File: config.mk
export PLATFORM = asap7
export DESIGN_NAME = moving_average_ctrl
export DESIGN_NICKNAME = d
export VERILOG_FILES = /design/src/rtl/moving_average_ctrl_pkg.sv /design/src/rtl/ma_fill_counter.sv /design/src/rtl/moving_average_ctrl.sv
export SDC_FILE = /design/constraint.sdc
export NUM_CORES = 1
export LEC_CHECK = 0
export BUFFER_PORTS_ARGS = -buffer_cell BUFx2_ASAP7_75t_R
export CAP_MARGIN = 20
export CORE_MARGIN = 1
export CORE_UTILIZATION = 51
export CORNER = TC
export CTS_CLUSTER_DIAMETER = 20
export DETAILED_ROUTE_END_ITERATION = 10
export PLACE_DENSITY = 0.83
export SYNTH_ARGS = -nofsm -noshare
export SYNTH_HDL_FRONTEND = slang
export SYNTH_SLANG_ARGS = --single-unit
File: constraint.sdc
# times in ps, capacitances in fF
create_clock -name clk -period 243 [get_ports clk]
set_input_delay 48.6 -clock clk [delete_from_list [all_inputs] [get_ports clk]]
set_output_delay 48.6 -clock clk [all_outputs]
set_load 10 [all_outputs]
File: src/rtl/moving_average_ctrl_pkg.sv
// Shared settings for the moving-average controller: widths, default
// pipeline latency, controller state encoding and the window legality check.
package package_settings;

    // Width of the averaged samples handled by the datapath.
    localparam int SIZE_DATA        = 16;
    // Width of the window-length bus; must hold SIZE_MAX_WINDOW.
    localparam int SIZE_WINDOW      = 7;
    // Largest supported window length.
    localparam int SIZE_MAX_WINDOW  = 64;
    // Datapath latency from a window change to the first coherent average.
    localparam int PIPE_LAT_DEFAULT = 5;

    // Controller states.
    typedef enum logic [1:0] {
        ST_IDLE  = 2'd0,
        ST_FLUSH = 2'd1,
        ST_FILL  = 2'd2,
        ST_RUN   = 2'd3
    } ma_state_t;

    // A window is legal only if it is one of the power-of-two lengths the
    // datapath's shift-based divider supports.
    function automatic logic is_valid_window(input logic [SIZE_WINDOW-1:0] window);
        logic ok;
        ok = 1'b0;
        case (window)
            7'd1, 7'd2, 7'd4, 7'd8, 7'd16, 7'd32, 7'd64: ok = 1'b1;
            default:                                      ok = 1'b0;
        endcase
        return ok;
    endfunction

endpackage

File: src/rtl/ma_fill_counter.sv
// Down-counter that times the FILL phase of the moving-average controller.
// A load takes priority over a decrement; the count never wraps below zero.
module ma_fill_counter
    import package_settings::*;
#(
    parameter int SIZE_CNT = $clog2(SIZE_MAX_WINDOW + PIPE_LAT_DEFAULT)
) (
    input  logic                clk,
    input  logic                reset,
    input  logic                load,
    input  logic [SIZE_CNT-1:0] value,
    input  logic                dec,
    output logic                zero
);

    logic [SIZE_CNT-1:0] r_count;

    // Count register: load the FILL length, then step down toward zero.
    // NOTE: state updates use <= so every flop samples pre-edge values.
    always_ff @(posedge clk or negedge reset) begin
        if (!reset) begin
            r_count <= '0;
        end else if (load) begin
            r_count <= value;
        end else if (dec && (r_count != '0)) begin
            r_count <= r_count - 1'b1;
        end
    end

    assign zero = (r_count == '0);

endmodule

File: src/rtl/moving_average_ctrl.sv
// Moving-average controller: accepts window-change requests, clears the
// averaging datapath, waits for it to refill and then flags valid output.
// Optional build macro MA_CTRL_AUTOSTART_EN: when defined, the first cycle
// after reset release loads DEFAULT_WINDOW and starts a flush on its own.
module moving_average_ctrl
    import package_settings::*;
#(
    parameter int PIPE_LAT       = PIPE_LAT_DEFAULT,
    parameter int DEFAULT_WINDOW = 8
) (
    input  logic                   clk,
    input  logic                   reset,
    input  logic                   cfg_valid,
    input  logic [SIZE_WINDOW-1:0] cfg_window,
    output logic                   cfg_ready,
    output logic                   cfg_err,
    output logic                   ma_rst_n,
    output logic [SIZE_WINDOW-1:0] ma_window,
    output logic                   ma_enable,
    output logic                   out_valid,
    output logic                   busy
);

    // Fill counter must reach SIZE_MAX_WINDOW + PIPE_LAT - 1 without wrapping.
    localparam int SIZE_FILL = $clog2(SIZE_MAX_WINDOW + PIPE_LAT);

    ma_state_t              r_state;
    logic                   r_armed;
    logic                   r_cfg_err;
    logic                   r_ma_rst_n;
    logic [SIZE_WINDOW-1:0] r_ma_window;
    logic                   r_ma_enable;
    logic                   r_out_valid;
    logic                   r_busy;

    logic                   w_handshake;
    logic                   w_window_ok;
    logic                   w_fill_load;
    logic                   w_fill_dec;
    logic                   w_fill_zero;
    logic [SIZE_FILL-1:0]   w_fill_value;

    // NOTE: cfg_ready is the one combinational output; r_armed keeps it low
    // until the first clock after reset release so no request can race the
    // controller's own start-up (including the autostart flush).
    assign cfg_ready   = r_armed && ((r_state == ST_IDLE) || (r_state == ST_RUN));
    assign w_handshake = cfg_valid && cfg_ready;
    assign w_window_ok = is_valid_window(cfg_window);

    // FILL spans window + PIPE_LAT cycles, so the counter starts one below.
    assign w_fill_value = SIZE_FILL'(r_ma_window) + SIZE_FILL'(PIPE_LAT - 1);
    assign w_fill_load  = (r_state == ST_FLUSH);
    assign w_fill_dec   = (r_state == ST_FILL) && !w_fill_zero;

    ma_fill_counter #(
        .SIZE_CNT (SIZE_FILL)
    ) u_fill_counter (
        .clk   (clk),
        .reset (reset),
        .load  (w_fill_load),
        .value (w_fill_value),
        .dec   (w_fill_dec),
        .zero  (w_fill_zero)
    );

    // Controller FSM with every datapath-facing output registered alongside the state.
    always_ff @(posedge clk or negedge reset) begin
        if (!reset) begin
            r_state     <= ST_IDLE;
            r_armed     <= 1'b0;
            r_cfg_err   <= 1'b0;
            r_ma_rst_n  <= 1'b0;
            r_ma_window <= '0;
            r_ma_enable <= 1'b0;
            r_out_valid <= 1'b0;
            r_busy      <= 1'b0;
        end else begin
            // Rejection flag is a single-cycle pulse unless re-raised below.
            r_cfg_err <= 1'b0;

            if (!r_armed) begin
                // First cycle after reset release.
                r_armed <= 1'b1;
`ifdef MA_CTRL_AUTOSTART_EN
                r_ma_window <= SIZE_WINDOW'(DEFAULT_WINDOW);
                r_state     <= ST_FLUSH;
                r_ma_rst_n  <= 1'b0;
                r_busy      <= 1'b1;
`else
                r_ma_rst_n  <= 1'b1;
`endif
            end else begin
                case (r_state)
                    ST_IDLE, ST_RUN: begin
                        if (w_handshake) begin
                            if (w_window_ok) begin
                                // Any accepted request, even the same window,
                                // restarts the clear-and-refill sequence.
                                r_ma_window <= cfg_window;
                                r_state     <= ST_FLUSH;
                                r_ma_rst_n  <= 1'b0;
                                r_busy      <= 1'b1;
                                r_ma_enable <= 1'b0;
                                r_out_valid <= 1'b0;
                            end else begin
                                // Rejected: report it and keep running as before.
                                r_cfg_err <= 1'b1;
                            end
                        end
                    end
                    ST_FLUSH: begin
                        r_state    <= ST_FILL;
                        r_ma_rst_n <= 1'b1;
                    end
                    ST_FILL: begin
                        if (w_fill_zero) begin
                            r_state     <= ST_RUN;
                            r_busy      <= 1'b0;
                            r_ma_enable <= 1'b1;
                            r_out_valid <= 1'b1;
                        end
                    end
                    default: begin
                        r_state <= ST_IDLE;
                    end
                endcase
            end
        end
    end

    assign cfg_err   = r_cfg_err;
    assign ma_rst_n  = r_ma_rst_n;
    assign ma_window = r_ma_window;
    assign ma_enable = r_ma_enable;
    assign out_valid = r_out_valid;
    assign busy      = r_busy;

endmodule

Word-level counts from Yosys, hierarchy flattened

Cells that the tools add are included.

Word-level logic and storage cells: 64
Bits of input ports: 10
Register bits: 21
Output and inout bits: 13

Equality and inequality tests: 16
Muxes and demuxes: 21
$add $sub $neg: 2
Reductions and logical operators: 17

Operators with widths:

| kind                                                | number |
|---|---|
| two-way mux 7 bit                                   | 2 |
| two-way mux 1 bit                                   | 12 |
| AND reduction 4 bit                                 | 2 |
| adder 7 x 3 -> 7 bit, second input constant         | 1 |
| equality test 7 x 1 -> 1 bit, second input constant | 1 |
| equality test 7 x 2 -> 1 bit, second input constant | 1 |
| equality test 7 x 3 -> 1 bit, second input constant | 1 |
| equality test 7 x 4 -> 1 bit, second input constant | 1 |
| equality test 7 x 5 -> 1 bit, second input constant | 1 |
| equality test 7 x 6 -> 1 bit, second input constant | 1 |
| equality test 7 bit, second input constant          | 1 |
| logical NOT 7 bit                                   | 1 |
| nonzero test 7 bit                                  | 1 |
| OR reduction 7 bit                                  | 1 |
| subtractor 7 x 1 -> 7 bit, second input constant    | 1 |
| two-way mux 2 bit                                   | 3 |
| != test 2 bit, second input constant                | 3 |
| != test 3 bit, second input constant                | 2 |
| case mux 1 bit (2 select lines)                     | 3 |
| case mux 2 bit (3 select lines)                     | 1 |
| AND reduction 5 bit                                 | 1 |
| equality test 2 bit, second input constant          | 2 |
| logical AND 1 bit                                   | 4 |
| nonzero test 2 bit                                  | 2 |
| other kinds (7)                                     | 7 |

Longest topological paths before layout

Gate-level depths: netlist of run 1.

Depth in word-level cells: 7
Gate-level depth with buffers: 7
Mapped depth without buffers: 5

By module

A second synthesis of run 1 with hierarchy kept.

Cells, all modules: 132
Area total of the unflattened synthesis: 18.094 um^2

Modules (own cells, without submodules):

| module              | instances | area each (um^2) | cells each | sequential area each (um^2) |
|---|---|---|---|---|
| moving_average_ctrl | 1         | 11.591           | 85         | 5.307 |
| ma_fill_counter     | 1         | 6.503            | 47         | 2.654 |

Worst setup path after synthesis of run 1

No wires, ideal clock.

Kind: reg-to-reg
Start: register u_fill_counter.r_count[0]
End: register r_out_valid, in the netlist out_valid
Cell stages (with the launch flop): 6
Arrival: 260.2 ps
Path slack: -25.5 ps
Library setup time: 8.3 ps
Path buffers: 0
Period minus slack after synthesis: 268.5 ps
Required time: 234.7 ps
Cells stage by stage: DFFASRHQNx1 -> AND4x2 -> AOI211x1 -> OR3x1 -> AO21x1 -> OR2x2

Cells in the longest elaborated chain, start to end: 3

Ends and longest elaborated chain:

| what                          | RTL line                   | text |
|---|---|---|
| from (decl)                   | ma_fill_counter.sv:16      | `logic [SIZE_CNT-1:0] r_count;` |
| from (signal assigned)        | ma_fill_counter.sv:24      | `r_count <= value;` |
| from (signal assigned)        | ma_fill_counter.sv:26      | `r_count <= r_count - 1'b1;` |
| logical NOT 7 bit             | ma_fill_counter.sv:30      | `assign zero = (r_count == '0);` |
| != test 2 bit (no line)       | n/a                        |  |
| AND reduction 5 bit (no line) | n/a                        |  |
| to (signal assigned)          | moving_average_ctrl.sv:75  | `r_out_valid <= 1'b0;` |
| to (signal assigned)          | moving_average_ctrl.sv:104 | `r_out_valid <= 1'b0;` |
| to (signal assigned)          | moving_average_ctrl.sv:120 | `r_out_valid <= 1'b1;` |
| to (decl)                     | moving_average_ctrl.sv:33  | `logic r_out_valid;` |

No other way between the ends.
A chain may end at the register's enable or synchronous reset.

Final worst setup path of run 1

Start: register r_state[1]
End: output port cfg_ready

Cells in the longest elaborated chain, start to end: 3
Elaborated cells on any way between the ends: 4
Those cells by class: eq/ne (1); reduce/logical (3)

Ends and longest elaborated chain:

| what                                                            | RTL line                   | text |
|---|---|---|
| from (decl)                                                     | moving_average_ctrl.sv:27  | `ma_state_t r_state;` |
| from (signal assigned)                                          | moving_average_ctrl.sv:69  | `r_state <= ST_IDLE;` |
| from (signal assigned)                                          | moving_average_ctrl.sv:100 | `r_state <= ST_FLUSH;` |
| from (signal assigned)                                          | moving_average_ctrl.sv:112 | `r_state <= ST_FILL;` |
| equality test 2 bit / logical NOT 2 bit (equally long branches) | moving_average_ctrl.sv:46  | `assign cfg_ready = r_armed && ((r_state == ST_IDLE) \|\| (r_state == ST_RUN));` |
| logical OR 1 bit (*)                                            | moving_average_ctrl.sv:46  |  |
| logical AND 1 bit (*)                                           | moving_average_ctrl.sv:46  |  |
| to (decl)                                                       | moving_average_ctrl.sv:15  | `output logic cfg_ready,` |

Mark *: on every way between the ends. The rest lies on a longest branch, timed or not.

==> impl_metrics.tcl, run 1 <==
set metrics [dict create \
    drive_above_1_share 0.466 \
    io_buffers 22 \
    tritoncts "built" \
    failed_checks "negative setup slack" \
    rsz0062_at_grt "yes" \
    viasPerCell 5.96 \
    wl_um 379 \
    crit_chain "AND2x2 > BUFx6f > NOR3x2 > BUFx6f" \
    grt_use_total 0.0737 \
    grt_pass1_wl_um 615 \
    cts_buffers 3 \
    design_area_um2 26.1 \
    finalCritPeriodShare 1.10 \
    place.gp.congestion 0.510 \
    start_kind "flip-flop" \
    cp_max_fo 3 \
    slew_headroom 0.717 \
    pwr_density_cell_nw_per_um2 15500 \
    cts.sinks 21 \
    area_growth_pct 40.7 \
    required_ps 194 \
    ioPinCount 23 \
    worstHoldPathType "primary input to asynchronous set/reset pin" \
    layout.nets 215 \
    grt_pass1_vias 1382 \
    die_area_um2 64.4 \
    crit_type "flip-flop to output pin" \
    die_height_um 8.03 \
    cts_max_level 1 \
    grt_remaining_overflow 0 \
    die_w_um 8.03 \
    wl_per_cell_um 1.53 \
    synth_area_leaders "DFFASRHQNx1 43%, OA21x2 7.7%, OR3x1 5.2%" \
    ys_warn_count 1 \
    synth_top_cell_by_area "DFFASRHQNx1" \
    finalClockSkew_ps 4.89 \
    status "finished with violations" \
    synth_comb_area_leader "simple AND/OR/NAND/NOR gates" \
    cp_slowest_cell "DFFASRHQNx1" \
    ys_ff_latch 21 \
    p_leak_nw 22.3 \
    worstMarginPinSlew_ps 90.5 \
    synth_fa_ha_area_frac 0 \
    yosysTopAreaCellShare 0.430 \
    synth.avg_cell_area_um2 0.142 \
    grt_max_degree 22 \
    cts_buffer_depth 2 \
    hold_slack_ps 5.74 \
    final_cell_mix "27 x BUFx3, 23 x BUFx2, 22 x TIEHIx1" \
    power.total_uw 405 \
    syn_inst 130 \
    timing.fmax_mhz 3750 \
    dpl_cell_area_um2 24.1 \
    syn_area_um2 18.5 \
    max-vdd-ir-drop_v 0.00392 \
    diodes 0 \
    synth_simple_gate_area_share 0.247 \
    drv_cap 0 \
    synth_compound_area_frac 0.199 \
    via_count 1478 \
    cp_common_cell "BUFx6f" \
    synth.distinct_cells 30 \
    dp_hpwl_um 279 \
    clk_latency_ps 48 \
    firstDrtPassIters 2 \
    root_buffer "BUFx2" \
    start_util 0.520 \
    worst_setup_path_end_kind "output pin" \
    ant_nets 0 \
    hold_viol 0 \
    cp.arrival_ps 218 \
    setup_slack_ps -23.9 \
    drc 0 \
    worst_path_largest_cell_delay_ps 79 \
    synth-xor-area-share 0.0535 \
    core_area_um2 35.6 \
    drtIter0Drc 2 \
    finalCriticalPeriod_ps 267 \
    setup_viol 14 \
    final_common_cell "BUFx3" \
    rows 22 \
    clk_pin_slew_ps 37 \
    seq_area_frac_synth 0.430 \
    slew_violations 0 \
]
## synth_stat cells
cell / number
AND2x2: 6
AND3x1: 9
AND4x1: 3
AND4x2: 1
AO21x1: 3
AO221x1: 1
AO22x1: 1
AO32x1: 1
AOI211x1: 3
AOI21x1: 1
BUFx2: 4
BUFx3: 2
DFFASRHQNx1: 21
INVx1: 15
INVx2: 1
INVx3: 1
NAND2x1: 2
NOR2x1: 8
NOR3x1: 2
OA211x2: 1
OA21x2: 14
OA221x2: 2
OAI21x1: 2
OAI22x1: 1
OR2x2: 2
OR3x1: 11
OR4x1: 5
TIEHIx1: 1
XNOR2x1: 2
XNOR2x2: 4
## critical path, delay by kind of cell (launching register included)
kind          cells  cell delay, ps
flops             1              79
simple gates      2              47
buf+inv           2              43
## cells by family after synthesis
group | count (synthesis)
and+or+nand+nor | 49
AOI/OAI and AO/OA | 30
buffers and inverters | 23
DFF | 21
xor gates and xnor gates | 6
other | 1
## path summary, 6_finish.rpt
path / startpoint / slack (ps) / to / cells past startpoint
min: reset / 6 / u_fill_counter.r_count[4] / 1
max: r_state[1] / -24 / cfg_ready / 4
min in group clk: cfg_valid / 13 / cfg_err / 2
max in group asynchronous: reset / 212 / ma_window[5] / 1
min reg2reg: busy / 70 / busy / 1
max reg2reg: r_state[1] / -4 / u_fill_counter.r_count[2] / 6
## flip-flops by register name, summed over array words and instances, names as in the netlist
name and count:
busy 1, cfg_err 1, ma_rst_n 1, ma_window 7, out_valid 1, r_armed 1, r_state 2, u_fill_counter.r_count 7
## cell type report
type	count	area, um2
well taps	44	1.28
multi-input cells	85	9.74
inverters	17	0.787
clock buffers	4	0.292
tie cells	22	0.962
fillers	150	9.55
flip-flops and latches	21	7.96
repair buffers	55	5.03
## stage by stage
step / util / setup slack (ps) / TNS (ps) / instances
after detailed placement: 0.676 / -7.36 / -69.2 / 234
after CTS: 0.712 / -23.1 / -41.0 / 246
after global placement: 0.676 / -5.91 / -46.2 / 234
final: 0.732 / -23.9 / -46.6 / 248
after floorplan: - / -24.3 / -114 / 151
after global routing: 0.732 / -30.9 / -127 / 248
## timing repair
item                                    CTS  global route
pin swaps                                 5             7
gates resized for setup                   8            10
endpoints found under the setup margin   15            20
setup buffers                             8             2
hold buffers                              0             0
## routing by layer
metal / wire length [um] / global-route usage / vias to the layer above
M5: 14 / 0.0297 / 0
M3: 197 / 0.155 / 83
M6: 0 / 0 / 0
M4: 31 / 0.0227 / 15
M2: 135 / 0.151 / 810
M1: - / - / 570
M7: 0 / 0 / -
## power breakdown
group | switching (mW) | total [mW] | leakage, nW | internal, mW
Clock | 0.0307 | 0.0476 | 0.273 | 0.0168
Sequential | 0.0141 | 0.142 | 3.77 | 0.128
Combinational | 0.119 | 0.215 | 18.2 | 0.0961
Note: power is estimated with default switching activity, not from simulation.
==> inputs of run 2 (changes only) <==
--- a/config.mk
+++ b/config.mk
@@ -7,8 +7,10 @@
 export LEC_CHECK = 0
 export BUFFER_PORTS_ARGS = -buffer_cell BUFx2_ASAP7_75t_R
 export CAP_MARGIN = 20
+export CELL_PAD_IN_SITES_DETAIL_PLACEMENT = 1
+export CELL_PAD_IN_SITES_GLOBAL_PLACEMENT = 2
 export CORE_MARGIN = 1
-export CORE_UTILIZATION = 51
+export CORE_UTILIZATION = 34
 export CORNER = TC
 export CTS_CLUSTER_DIAMETER = 20
 export DETAILED_ROUTE_END_ITERATION = 10
==> run 2 against run 1 <==
Net effect: the run still ends with negative setup slack unresolved; sequential power about the same; utilization shrank 23 points; setup slack got worse by 0.75 ps; maximum frequency shrank 0.28%; critical endpoint unchanged; largest cell class unchanged.
==> impl_metrics.tcl, run 2 (synthesis results as in run 1) <==
set metrics [dict create \
    status "finished with violations" \
    failed_checks "negative setup slack" \
    cts_buffers 3 \
    setup_tns_ps -47.7 \
    drtIter0Drc 30 \
    ant_nets 0 \
    max-vdd-ir-drop_v 0.00331 \
    finalClockSkew_ps 4.31 \
    cts_buffer_depth 2 \
    die_height_um 9.38 \
    firstDrtPassIters 4 \
    root_buffer "BUFx2" \
    wl_per_cell_um 1.62 \
    area_growth_pct 44.2 \
    slew_violations 0 \
    slew_headroom 0.699 \
    use_m2 0.127 \
    io_buffers 22 \
    diodes 0 \
    timing.fmax_mhz 3740 \
    start_util 0.346 \
    p_leak_nw 22.7 \
    grt_max_degree 22 \
    design_area_um2 26.7 \
    gr-usage-m4 0.0145 \
    rsz0062_at_grt "yes" \
    cp_max_fo 3 \
    grt_pass1_vias 1560 \
    hold_viol 0 \
    cts.sinks 21 \
    worstMarginPinSlew_ps 96.4 \
    final_cell_mix "30 x BUFx3, 22 x TIEHIx1, 22 x BUFx2" \
    viasPerCell 5.75 \
    grt_busiest_layer "M3" \
    fin_util 0.499 \
    clk_pin_slew_ps 38 \
    layout.nets 218 \
    switching_share 0.396 \
    drive_above_1_share 0.478 \
    dpl_cell_area_um2 24.8 \
    worstHoldPathType "primary input to asynchronous set/reset pin" \
    place.gp.congestion 0.508 \
    grt_pass1_wl_um 712 \
    pwr_density_cell_nw_per_um2 15800 \
    die_w_um 9.38 \
    dp_hpwl_um 344 \
    setup_slack_ps -24.6 \
    finalCritPeriodShare 1.10 \
    hold_buffers 0 \
    setup_viol 8 \
    required_ps 194 \
    rows 27 \
    use_m3 0.141 \
    cts_max_level 1 \
    clk_latency_ps 48 \
    crit_type "flip-flop to output pin" \
    p_sw_uw 167 \
    hold_slack_ps 5.58 \
    ioPinCount 23 \
    via_count 1500 \
    power.total_uw 423 \
    wl_um 424 \
    power_frac_clock 0.149 \
    p_int_uw 255 \
    grt_use_total 0.0637 \
    pwr-share-seq 0.335 \
    grt_remaining_overflow 0 \
    cp.arrival_ps 219 \
    pwr-share-comb 0.516 \
    die_area_um2 88.0 \
    worst_setup_path_end_kind "output pin" \
    core_area_um2 53.5 \
    start_kind "flip-flop" \
    drv_cap 0 \
    tritoncts "built" \
    drc 0 \
    finalCriticalPeriod_ps 268 \
    final_common_cell "BUFx3" \
]
run 2: power groups by stage:
stage | Sequential, mW | Combinational, mW | Clock, mW
after floorplan | 0.154 | 0.137 | 0
after global placement | 0.145 | 0.205 | 0
after detailed placement | 0.146 | 0.208 | 0
after CTS | 0.142 | 0.215 | 0.0645
after global routing | 0.144 | 0.227 | 0.0671
final | 0.142 | 0.218 | 0.0630
run 2: final timing paths:
| path | startpoint | slack (ps) | to | cells after the start |
|---|---|---|---|---|
| setup / recovery | r_state[1] | -25 | cfg_ready | 5 |
| hold / removal | reset | 6 | cfg_err | 1 |
| setup reg to reg | r_state[0] | -4 | ma_window[6] | 6 |
| hold reg to reg | busy | 71 | busy | 1 |
| max in group asynchronous | reset | 211 | ma_window[3] | 1 |
| min in group clk | cfg_valid | 12 | cfg_err | 2 |
run 2: final cells by class:
cell class              count  area, um2
multi-input cells          85       9.75
flip-flops and latches     21       7.96
inverters                  17      0.787
repair buffers             58       5.23
clock buffers               4      0.423
fillers                   379       26.8
well taps                  54       1.57
tie cells                  22      0.962
run 2: per-layer routing:
| layer | share of wire | vias up | wire length, um |
|---|---|---|---|
| M3 | 0.53 | 59 | 223 |
| M5 | 0.042 | 0 | 18 |
| M4 | 0.057 | 22 | 24 |
| M1 | - | 576 | - |
| M2 | 0.37 | 843 | 157 |
| M7 | 0 | - | 0 |
| M6 | 0 | 0 | 0 |
run 2: per-stage QoR:
step	instances	setup WS (ps)
floorplan	151	-24.3
global placement	249	-9.35
detailed placement	249	-12.5
CTS	260	-25.7
global route	261	-32.1
finish	261	-24.6
run 2: timing repair:
item                                    4_1_cts  5_1_grt
pin swaps                                    11        5
setup buffers                                 7        2
endpoints found under the setup margin       17       18
gates resized for setup                      18        3
run 2: worst max-delay path, stage by stage (launching register included):
cell	delay [ps]
DFFASRHQNx1	79
INVx3	14
AND2x4	21
BUFx6f	17
NOR3x2	14
BUFx6f	25
==> inputs of run 3 (changes only) <==
--- a/config.mk
+++ b/config.mk
@@ -5,16 +5,17 @@
 export SDC_FILE = /design/constraint.sdc
 export NUM_CORES = 1
 export LEC_CHECK = 0
-export BUFFER_PORTS_ARGS = -buffer_cell BUFx2_ASAP7_75t_R
 export CAP_MARGIN = 20
 export CELL_PAD_IN_SITES_DETAIL_PLACEMENT = 1
 export CELL_PAD_IN_SITES_GLOBAL_PLACEMENT = 2
 export CORE_MARGIN = 1
-export CORE_UTILIZATION = 34
+export CORE_UTILIZATION = 37
 export CORNER = TC
 export CTS_CLUSTER_DIAMETER = 20
+export CTS_CLUSTER_SIZE = 30
 export DETAILED_ROUTE_END_ITERATION = 10
-export PLACE_DENSITY = 0.83
+export DONT_BUFFER_PORTS = 1
+export PLACE_DENSITY = 0.82
 export SYNTH_ARGS = -nofsm -noshare
 export SYNTH_HDL_FRONTEND = slang
 export SYNTH_SLANG_ARGS = --single-unit
==> run 3 against run 2 <==
Net effect: the flow still finishes with violations (negative setup slack); combinational power down 5%; sequential cell count unchanged; setup slack better by 8.1 ps; clock power down 24%; register-to-register slack worse by 2 ps; non-clock buffer count down 19; first-iteration DRC count down 50%; power down 6.0%; clock-buffer cell count unchanged; critical path type unchanged; critical endpoint unchanged; largest cell class unchanged.
==> impl_metrics.tcl, run 3 (synthesis results as in run 1) <==
set metrics [dict create \
    finalCritPeriodShare 1.07 \
    grt_remaining_overflow 0 \
    rsz0062_at_grt "yes" \
    cp_max_fo 3 \
    worstMarginPinSlew_ps 112 \
    worst_setup_path_end_kind "output pin" \
    fin_util 0.518 \
    crit_type "flip-flop to output pin" \
    start_util 0.391 \
    cp_top_family "flip-flops" \
    setup_slack_ps -16.5 \
    worst-path-buf-inv 1 \
    grt_busiest_layer "M3" \
    drtIter0Drc 15 \
    hold_viol 0 \
    ioPinCount 23 \
    clk_pin_slew_ps 36 \
    clk_latency_ps 48 \
    design_area_um2 24.6 \
    required_ps 194 \
    finalCriticalPeriod_ps 260 \
    status "finished with violations" \
    drive_above_1_share 0.426 \
    cts_buffer_depth 2 \
    final_common_cell "BUFx3" \
    cts_max_level 1 \
    grt_pass1_vias 1341 \
    viasPerCell 5.92 \
    via_count 1409 \
    die_height_um 9.07 \
    timing.fmax_mhz 3850 \
    setup_viol 11 \
    drc 0 \
    gr-usage-m4 0.0264 \
    cp.arrival_ps 211 \
    drv_cap 0 \
    slew_violations 0 \
    grt_use_total 0.0654 \
    crit_chain "AND2x2 > BUFx6f > NOR3x2" \
    p_leak_nw 19.8 \
    r2r-start "r_state[0]" \
    use_m2 0.129 \
    finalClockSkew_ps 3.79 \
    worstSetupStartpoint "r_state[1]" \
    cp.depth 3 \
    ant_nets 0 \
    failed_checks "negative setup slack" \
    slew_headroom 0.649 \
    io_buffers 0 \
    final_cell_mix "34 x BUFx3, 22 x TIEHIx1, 21 x DFFASRHQNx1" \
    cp_slowest_cell "DFFASRHQNx1" \
    grt_max_degree 22 \
    tritoncts "built" \
    use_m3 0.142 \
    dp_hpwl_um 327 \
    rows 25 \
    max-vdd-ir-drop_v 0.00349 \
    die_w_um 9.07 \
    diodes 0 \
    layout.nets 199 \
    area_growth_pct 32.7 \
    worst_path_largest_cell_delay_ps 79 \
    pwr_density_cell_nw_per_um2 16200 \
    core_area_um2 47.4 \
    place.gp.congestion 0.509 \
    wl_per_cell_um 1.75 \
    cts.sinks 21 \
    die_area_um2 82.3 \
    cts_buffers 3 \
    root_buffer "BUFx2" \
    place_ws_ps -9.92 \
    wl_um 416 \
    reg2reg_depth 6 \
    dpl_cell_area_um2 23.0 \
    start_kind "flip-flop" \
    grt_pass1_wl_um 642 \
    worstHoldPathType "primary input to asynchronous set/reset pin" \
    firstDrtPassIters 3 \
    fillers 335 \
]
## run 3: cell types whose count changed in the layout (fill, tap and decap cells not counted), moves of 2 or more
cell | previous run | this run
BUFx6f | 6 | 3
BUFx3 | 30 | 34
BUFx4f | 3 | 0
BUFx2 | 22 | 6
INVx2 | 1 | 3
INVx1 | 15 | 13
## run 3: where the power goes
| part | leakage, nW | switching [mW] | internal (mW) |
|---|---|---|---|
| clock | 0.273 | 0.0312 | 0.0168 |
| sequential | 3.77 | 0.0141 | 0.128 |
| combinational | 15.8 | 0.115 | 0.0920 |
| total | 19.8 | 0.160 | 0.237 |
## run 3: cell type report
class | instances | area [um2] | area share
clock buffers | 4 | 0.292 | 0.0119
inverters | 17 | 0.816 | 0.0332
multi-input cells | 85 | 9.52 | 0.388
flip-flops and latches | 21 | 7.96 | 0.324
well taps | 50 | 1.46 | 0.0593
tie cells | 22 | 0.962 | 0.0392
repair buffers | 39 | 3.56 | 0.145
## run 3: path summary, 6_finish.rpt
check	slack (ps)	to
worst max-delay path	-17	cfg_ready
max in group asynchronous	213	ma_window[2]
min in group clk	10	cfg_err
worst max register to register	-6	out_valid
worst min-delay path	7	r_state[0]
worst min register to register	70	busy
## run 3: per-layer routing
layer	vias up	routed length [um]
M1	538	-
M4	13	35
M2	801	154
M6	0	0
M7	-	0
M3	57	217
M5	0	9
## run 3: worst reg2reg max path, delay by kind of cell (launching register included)
kind	cells	stage delay, ps
flip-flops	1	69
AND/OR/NAND/NOR	3	100
buffers and inverters	2	52
AO/OA/AOI/OAI	1	30
## run 3: stage by stage
| step | power, mW | hold slack [ps] | setup TNS, ps | instances |
|---|---|---|---|---|
| CTS | 0.398 | 6.56 | -49.9 | 237 |
| finish | 0.397 | 7.39 | -46.2 | 238 |
| floorplan | 0.291 | 27.4 | -114 | 151 |
| detailed placement | 0.337 | 27.9 | -89.1 | 222 |
| global route | 0.410 | 5.57 | -103 | 238 |
| global placement | 0.334 | 27.9 | -39.1 | 222 |
## run 3: repair_timing
item,CTS,global route
cloned,0,0
hold buffers,2,0
pin swaps,14,4
setup buffers,10,1
hold endpoints to repair,22,0
setup endpoints to repair,14,16
resized for setup,8,2
